File: src/rtl/cov_pkg.sv
// Shared constants, state encoding and output beat layout for the covariance accumulator.
package cov_pkg;

  localparam int unsigned DATA_W = 16;
  localparam int unsigned N_SAMP = 128;
  localparam int unsigned LOG2_N = 7;
  localparam int unsigned PROD_W = 2 * DATA_W;
  localparam int unsigned ACC_W  = 2 * DATA_W + LOG2_N;
  localparam int unsigned CNT_W  = LOG2_N + 1;

  localparam logic [2:0] ST_IDLE  = 3'd0;
  localparam logic [2:0] ST_ACCUM = 3'd1;
  localparam logic [2:0] ST_SCALE = 3'd2;
  localparam logic [2:0] ST_SEND  = 3'd3;
  localparam logic [2:0] ST_DONE  = 3'd4;

  localparam logic [1:0] IDX_C00 = 2'd0;
  localparam logic [1:0] IDX_C01 = 2'd1;
  localparam logic [1:0] IDX_C11 = 2'd2;

  typedef struct packed {
    logic [1:0]               idx;
    logic signed [PROD_W-1:0] data;
    logic                     last;
  } cov_beat_t;

endpackage

File: src/rtl/cov_accumulator_if.sv
// Downstream covariance-entry stream plus run status toward the whitening stage.
interface cov_if;

  logic                              COV_ready;
  logic signed [cov_pkg::PROD_W-1:0] COV_data;
  logic [1:0]                        COV_idx;
  logic                              COV_valid;
  logic                              COV_last;
  logic                              COV_done;
  logic                              COV_err;

  modport master (
    input  COV_ready,
    output COV_data, COV_idx, COV_valid, COV_last, COV_done, COV_err
  );

  modport slave (
    output COV_ready,
    input  COV_data, COV_idx, COV_valid, COV_last, COV_done, COV_err
  );

endinterface

File: src/rtl/cov_mac.sv
// One covariance lane: registered signed product feeding a guard-bit accumulator.
module cov_mac
  import cov_pkg::*;
(
  input  logic                     i_clk,
  input  logic                     i_rst_n,
  input  logic                     i_mul_en,
  input  logic                     i_clr,
  input  logic                     i_acc_en,
  input  logic signed [DATA_W-1:0] i_a,
  input  logic signed [DATA_W-1:0] i_b,
  output logic signed [ACC_W-1:0]  o_acc
);

  logic signed [PROD_W-1:0] w_prod;
  logic signed [PROD_W-1:0] r_prod;
  logic signed [ACC_W-1:0]  r_acc;

  assign w_prod = PROD_W'(i_a) * PROD_W'(i_b);

  always_ff @(posedge i_clk) begin
    if (!i_rst_n) begin
      r_prod <= '0;
      r_acc  <= '0;
    end else begin
      if (i_mul_en) begin
        r_prod <= w_prod;
      end
      if (i_clr) begin
        r_acc <= '0;
      end else if (i_acc_en) begin
        r_acc <= r_acc + ACC_W'(r_prod);
      end
    end
  end

  assign o_acc = r_acc;

endmodule

File: src/rtl/cov_accumulator.sv
// Covariance datapath: accumulates N_SAMP two-channel products, scales by 1/N_SAMP
// and streams c00, c01, c11 over a valid/ready handshake.
module cov_accumulator
  import cov_pkg::*;
(
  input  logic                     CLK,
  input  logic                     RST_n,
  input  logic                     En_Multi,
  input  logic                     En_add_div,
  input  logic signed [DATA_W-1:0] X0_in,
  input  logic signed [DATA_W-1:0] X1_in,
  cov_if.master                    cov
);

  logic [2:0]               r_state, w_state_nxt;
  logic [CNT_W-1:0]         r_cnt, w_cnt_nxt;
  logic                     r_prod_vld;
  logic                     r_en_d;
  cov_beat_t                r_beat, w_beat_nxt;
  logic                     r_valid, w_valid_nxt;
  logic                     r_done, w_done_nxt;
  logic                     r_err, w_err_nxt;
  logic signed [PROD_W-1:0] r_c01, w_c01_nxt;
  logic signed [PROD_W-1:0] r_c11, w_c11_nxt;

  logic signed [ACC_W-1:0]  w_acc [3];
  logic signed [PROD_W-1:0] w_scaled [3];
  logic                     w_clr;
  logic                     w_acc_en;
  logic                     w_en_rise;

  assign w_en_rise = En_add_div & ~r_en_d;

  cov_mac u_mac_c00 (
    .i_clk    (CLK),
    .i_rst_n  (RST_n),
    .i_mul_en (En_Multi),
    .i_clr    (w_clr),
    .i_acc_en (w_acc_en),
    .i_a      (X0_in),
    .i_b      (X0_in),
    .o_acc    (w_acc[0])
  );

  cov_mac u_mac_c01 (
    .i_clk    (CLK),
    .i_rst_n  (RST_n),
    .i_mul_en (En_Multi),
    .i_clr    (w_clr),
    .i_acc_en (w_acc_en),
    .i_a      (X0_in),
    .i_b      (X1_in),
    .o_acc    (w_acc[1])
  );

  cov_mac u_mac_c11 (
    .i_clk    (CLK),
    .i_rst_n  (RST_n),
    .i_mul_en (En_Multi),
    .i_clr    (w_clr),
    .i_acc_en (w_acc_en),
    .i_a      (X1_in),
    .i_b      (X1_in),
    .o_acc    (w_acc[2])
  );

  // Divide by N_SAMP: arithmetic shift floors toward -inf; guard bits drop out after the shift.
  always_comb begin
    for (int k = 0; k < 3; k++) begin
      w_scaled[k] = PROD_W'(w_acc[k] >>> LOG2_N);
    end
  end

  // Next-state and next-output logic.
  always_comb begin
    w_state_nxt = r_state;
    w_cnt_nxt   = r_cnt;
    w_beat_nxt  = r_beat;
    w_valid_nxt = r_valid;
    w_done_nxt  = r_done;
    w_err_nxt   = r_err;
    w_c01_nxt   = r_c01;
    w_c11_nxt   = r_c11;
    w_clr       = 1'b0;
    w_acc_en    = 1'b0;

    case (r_state)
      ST_IDLE, ST_DONE: begin
        if (w_en_rise) begin
          w_clr       = 1'b1;
          w_cnt_nxt   = '0;
          w_err_nxt   = 1'b0;
          w_done_nxt  = 1'b0;
          w_state_nxt = ST_ACCUM;
        end
      end
      ST_ACCUM: begin
        if (r_cnt == CNT_W'(N_SAMP)) begin
          w_state_nxt = ST_SCALE;
        end else if (r_prod_vld) begin
          w_acc_en  = 1'b1;
          w_cnt_nxt = r_cnt + CNT_W'(1);
        end else if (!En_add_div) begin
          w_err_nxt   = 1'b1;
          w_state_nxt = ST_IDLE;
        end
      end
      ST_SCALE: begin
        w_c01_nxt   = w_scaled[1];
        w_c11_nxt   = w_scaled[2];
        w_beat_nxt  = '{idx: IDX_C00, data: w_scaled[0], last: 1'b0};
        w_valid_nxt = 1'b1;
        w_state_nxt = ST_SEND;
      end
      ST_SEND: begin
        if (r_valid && cov.COV_ready) begin
          case (r_beat.idx)
            IDX_C00: w_beat_nxt = '{idx: IDX_C01, data: r_c01, last: 1'b0};
            IDX_C01: w_beat_nxt = '{idx: IDX_C11, data: r_c11, last: 1'b1};
            default: begin
              w_beat_nxt  = '0;
              w_valid_nxt = 1'b0;
              w_done_nxt  = 1'b1;
              w_state_nxt = ST_DONE;
            end
          endcase
        end
      end
      default: begin
        w_state_nxt = ST_IDLE;
      end
    endcase
  end

  always_ff @(posedge CLK) begin
    if (!RST_n) begin
      r_state    <= ST_IDLE;
      r_cnt      <= '0;
      r_prod_vld <= 1'b0;
      r_en_d     <= 1'b0;
      r_beat     <= '0;
      r_valid    <= 1'b0;
      r_done     <= 1'b0;
      r_err      <= 1'b0;
      r_c01      <= '0;
      r_c11      <= '0;
    end else begin
      r_state    <= w_state_nxt;
      r_cnt      <= w_cnt_nxt;
      r_prod_vld <= En_Multi;
      r_en_d     <= En_add_div;
      r_beat     <= w_beat_nxt;
      r_valid    <= w_valid_nxt;
      r_done     <= w_done_nxt;
      r_err      <= w_err_nxt;
      r_c01      <= w_c01_nxt;
      r_c11      <= w_c11_nxt;
    end
  end

  assign cov.COV_data  = r_beat.data;
  assign cov.COV_idx   = r_beat.idx;
  assign cov.COV_last  = r_beat.last;
  assign cov.COV_valid = r_valid;
  assign cov.COV_done  = r_done;
  assign cov.COV_err   = r_err;

endmodule
File: src/flat_wrapper.sv
// flat-port wrapper written by rule: the top's interface ports become plain ports
module cov_accumulator_flat import cov_pkg::*;
  (CLK, RST_n, En_Multi, En_add_div, X0_in, X1_in, cov_COV_ready, cov_COV_data, cov_COV_idx, cov_COV_valid, cov_COV_last, cov_COV_done, cov_COV_err);
  cov_if cov_i ();
  input  logic CLK;
  input  logic RST_n;
  input  logic En_Multi;
  input  logic En_add_div;
  input  logic signed [DATA_W-1:0] X0_in;
  input  logic signed [DATA_W-1:0] X1_in;
  input wire logic [$bits(cov_i.COV_ready)-1:0] cov_COV_ready;
  output wire logic [$bits(cov_i.COV_data)-1:0] cov_COV_data;
  output wire logic [$bits(cov_i.COV_idx)-1:0] cov_COV_idx;
  output wire logic [$bits(cov_i.COV_valid)-1:0] cov_COV_valid;
  output wire logic [$bits(cov_i.COV_last)-1:0] cov_COV_last;
  output wire logic [$bits(cov_i.COV_done)-1:0] cov_COV_done;
  output wire logic [$bits(cov_i.COV_err)-1:0] cov_COV_err;
  assign cov_i.COV_ready = cov_COV_ready;
  assign cov_COV_data = cov_i.COV_data;
  assign cov_COV_idx = cov_i.COV_idx;
  assign cov_COV_valid = cov_i.COV_valid;
  assign cov_COV_last = cov_i.COV_last;
  assign cov_COV_done = cov_i.COV_done;
  assign cov_COV_err = cov_i.COV_err;
  cov_accumulator u_core (.CLK(CLK), .RST_n(RST_n), .En_Multi(En_Multi), .En_add_div(En_add_div), .X0_in(X0_in), .X1_in(X1_in), .cov(cov_i));
endmodule
File: config.mk
export PLATFORM = ihp-sg13g2
export DESIGN_NAME = cov_accumulator_flat
export DESIGN_NICKNAME = d
export VERILOG_FILES = /design/src/rtl/cov_pkg.sv /design/src/rtl/cov_accumulator_if.sv /design/src/rtl/cov_mac.sv /design/src/rtl/cov_accumulator.sv /design/src/flat_wrapper.sv
export SDC_FILE = /design/constraint.sdc
export NUM_CORES = 2
export LEC_CHECK = 0
export ABC_AREA = 0
export BUFFER_PORTS_ARGS = -buffer_cell sg13g2_buf_2
export CAP_MARGIN = 20
export CORE_MARGIN = 22
export CORE_UTILIZATION = 40
export DETAILED_ROUTE_END_ITERATION = 8
export PLACE_DENSITY_LB_ADDON = 0.15
export SYNTH_ARGS = -nofsm -noshare
export SYNTH_HDL_FRONTEND = slang
export SYNTH_SLANG_ARGS = --single-unit
File: constraint.sdc
create_clock -name CLK -period 7.55 [get_ports CLK]
set_clock_uncertainty 0.1 [all_clocks]
set_input_delay 0.3775 -clock CLK [delete_from_list [all_inputs] [get_ports CLK]]
set_output_delay 0.3775 -clock CLK [all_outputs]
set_load 0.01 [all_outputs]
==> flow_metrics.env <==
export IMPL_status="complete, no violations"
export IMPL_start_kind="input pin"
export IMPL_ys_top_cells_by_area="xnor2_1 17%, dfrbpq_1 16%, nand2_1 9.0%, o21ai_1 8.0%, a21oi_1 6.4%"
export IMPL_synth_compound_area_share_pct=19.9
export IMPL_synth_distinct_cells=40
export IMPL_swShare_pct=47.7
export IMPL_synth_xor_xnor_area_share_pct=23.7
export IMPL_post_cts_setup_buffers=0
export IMPL_area_growth_synth_to_final_pct=-1.66
export IMPL_end_kind="register"
export IMPL_ys_ff_latch=323
export IMPL_fillers=16300
export IMPL_drcViolationCount=0
export IMPL_fin_crit_sh_pct=73.1
export IMPL_clock_fmax_ghz=0.181
export IMPL_clk_pin_slew_ps=30
export IMPL_core_region_area_um2=246000
export IMPL_grt_setup_unrepaired="false"
export IMPL_antenna_found_initial=0
export IMPL_dp_hpwl_um=189000
export IMPL_vdd_ir_drop_max_mv=22.0
export IMPL_synth_comb_area_leader="simple AND/OR/NAND/NOR gates"
export IMPL_p_switching_w=0.00726
export IMPL_max_cap_viol_count=0
export IMPL_slowest_stage="a221oi_1"
export IMPL_taps=0
export IMPL_syn_area_um2=98900
export IMPL_cts_sinks=323
export IMPL_hold_viol=0
export IMPL_top_usage_layer="Metal2"
export IMPL_relSlewSlack_pct=69.1
export IMPL_cts_hold_buf=0
export IMPL_crit_fanout=8
export IMPL_fin_ws_ps=2030
export IMPL_grt_usage_pct=9.56
export IMPL_critical_path_class="input pin to register"
export IMPL_worst_path_largest_cell_delay_ps=340
export IMPL_cpMostUsedCell="o21ai_1"
export IMPL_setup_viol=0
export IMPL_worst_slew_pin_slew_ps=774
export IMPL_multi_input_area_um2=70800
export IMPL_grt_ovfl_total=0
export IMPL_ys_seq_area_share_pct=16.0
export IMPL_yosys_area_top_type="xnor2_1"
export IMPL_die_w_um=541
export IMPL_place_area_um2=94700
export IMPL_htreeDepth=3
export IMPL_post_place_ws_ps=1810
export IMPL_initial_core_util_pct=40.2
export IMPL_metal3_usage_pct=16.8
export IMPL_power_frac_clock_pct=10.9
export IMPL_synth_mux_area_share_pct=1.27
export IMPL_syn_inst=8591
export IMPL_cts_buffer_depth=3
export IMPL_grt_pass1_vias=51300
export IMPL_regArea_um2=15800
export IMPL_syn_avg_cell_area_um2=11.5
export IMPL_p_int_w=0.00796
export IMPL_synth_common_cells="1,232 x nand2_1, 1,185 x xnor2_1, 867 x o21ai_1"
export IMPL_power_density_nw_per_um2=157
export IMPL_timing_setup_tns_ps=0
export IMPL_cp_required_ps=7600
export IMPL_cts_tree="done"
export IMPL_final_area_um2=97300
export IMPL_num_io_pins=75
export IMPL_arrival_ps=5570
export IMPL_wl_um=225000
export IMPL_use_metal4_pct=0.0786
export IMPL_slew_viol_final=0
export IMPL_grt_max_degree=9
export IMPL_io_buffer_count=74
export IMPL_grt_pass1_wl_um=341000
export IMPL_die_area_um2=293000
export IMPL_ys_flop_type="dfrbpq_1"
export IMPL_seqPwrFrac_pct=17.7
export IMPL_yosysMostFrequentCell="nand2_1"
export IMPL_vias=52100
export IMPL_ys_warnings_count=1
export IMPL_grtUsagemetal2_pct=21.7
export IMPL_drive_gt1_share_pct=2.03
export IMPL_dr_pass1_iters=5
export IMPL_die_h_um=541
export IMPL_synth_top_area_share_pct=17.4
export IMPL_layout_nets=8506
export IMPL_comb_power_share_pct=71.4
export IMPL_hp_class="input pin to register"
export IMPL_cts_buffers=50
export IMPL_wl_per_cell_um=26.5
export IMPL_clk_latency_ps=290
export IMPL_drv_fanout=0
export IMPL_min_period_ps=5520
export IMPL_cts_resized=0
export IMPL_yosys_area_share_simple_pct=26.7
export IMPL_drtIter0Drc=2405
export IMPL_power_leakage_nw=9570
export IMPL_cts_root_buf="buf_16"
export IMPL_insertedDiodeCount=0
export IMPL_drt_vias_per_instance=6.15
export IMPL_gp_congestion=0.494
export IMPL_row_count=131
export IMPL_ant_nets=0
==> cells by family after synthesis <==
family / after synthesis
buf+inv: 1317
simple gates: 3251
other cells: 1
mux: 69
xor+xnor: 1616
flops: 323
compound gates: 2014
==> path summary, 6_finish.rpt <==
check	to	start	slack, ps	depth (start not counted)
min	u_core.r_en_d$_SDFF_PN0_	En_add_div	160	2
max reg2reg	u_core.u_mac_c00.o_acc[38]$_SDFFE_PP0P_	u_core.u_mac_c00.r_prod[0]$_SDFFE_PN0P_	3320	27
max	u_core.u_mac_c01.r_prod[30]$_SDFFE_PN0P_	X1_in[1]	2030	32
min reg2reg	u_core.cov.COV_err$_SDFFE_PN0P_	u_core.cov.COV_err$_SDFFE_PN0P_	190	2
==> cells in the final DEF (no fill, tap or decap), drive strengths merged <==
cell / instances
and2: 203
or3: 23
xnor2: 1185
mux2: 69
nor4: 18
nand2b: 180
or4: 3
dfrbpq: 323
nor2b: 140
nand3b: 33
a21o: 169
nor2: 861
a221oi: 74
nor3: 132
a22oi: 201
inv: 209
nand3: 152
nand2: 1245
tiehi: 323
a21oi: 703
or2: 128
and3: 31
buf: 671
o21ai: 867
nand4: 89
xor2: 431
and4: 13
==> registers in the layout (all words and copies together), names as in the netlist, 2 cells and up <==
name / count
u_core.u_mac_c00.o_acc: 39
u_core.u_mac_c01.o_acc: 39
u_core.u_mac_c11.o_acc: 39
u_core.cov.COV_data: 32
u_core.r_c01: 32
u_core.r_c11: 32
u_core.u_mac_c01.r_prod: 32
u_core.u_mac_c00.r_prod: 30
u_core.u_mac_c11.r_prod: 30
u_core.r_cnt: 8
u_core.r_state: 3
u_core.cov.COV_idx: 2
==> worst max-delay path, delay by kind of cell <==
family                 cells  cell delay [ps]
XOR/XNOR                   6              850
buffers and inverters      5              820
AO/OA/AOI/OAI             16             2830
AND/OR/NAND/NOR            5              680
==> power by group through the flow <==
stage               sequential (W)  clock [W]  combinational [W]
floorplan                  0.00261          0            0.00901
global placement           0.00271          0             0.0108
detailed placement         0.00272          0             0.0109
CTS                        0.00270    0.00167             0.0109
global route               0.00271    0.00174             0.0122
finish                     0.00269    0.00166             0.0109
==> metrics by stage <==
| stage | hold slack [ps] | util, % | total power [W] | cells |
|---|---|---|---|---|
| after floorplan | 177 | - | 0.0116 | 8913 |
| after global placement | 187 | 38.5 | 0.0135 | 8417 |
| after detailed placement | 180 | 38.5 | 0.0136 | 8417 |
| after CTS | 83.4 | 39.5 | 0.0153 | 8476 |
| after global routing | 84.2 | 39.5 | 0.0166 | 8476 |
| final | 160 | 39.5 | 0.0152 | 8476 |
==> per-layer routing <==
metal   wire [um]  up-vias
Metal3     107000      971
Metal5        206        -
Metal2     111000    23700
Metal1          -    27400
Metal4       6350       15
==> cell type report <==
cell class / count / share of cell area [%]
clock buffer: 57 / 2.66
clock inverter: 2 / 0.0168
inverter: 207 / 1.16
multi-input combinational: 6950 / 72.8
sequential: 323 / 16.3
tie: 323 / 2.41
timing repair buffer: 614 / 4.72
(Power assumes the default switching activity.)
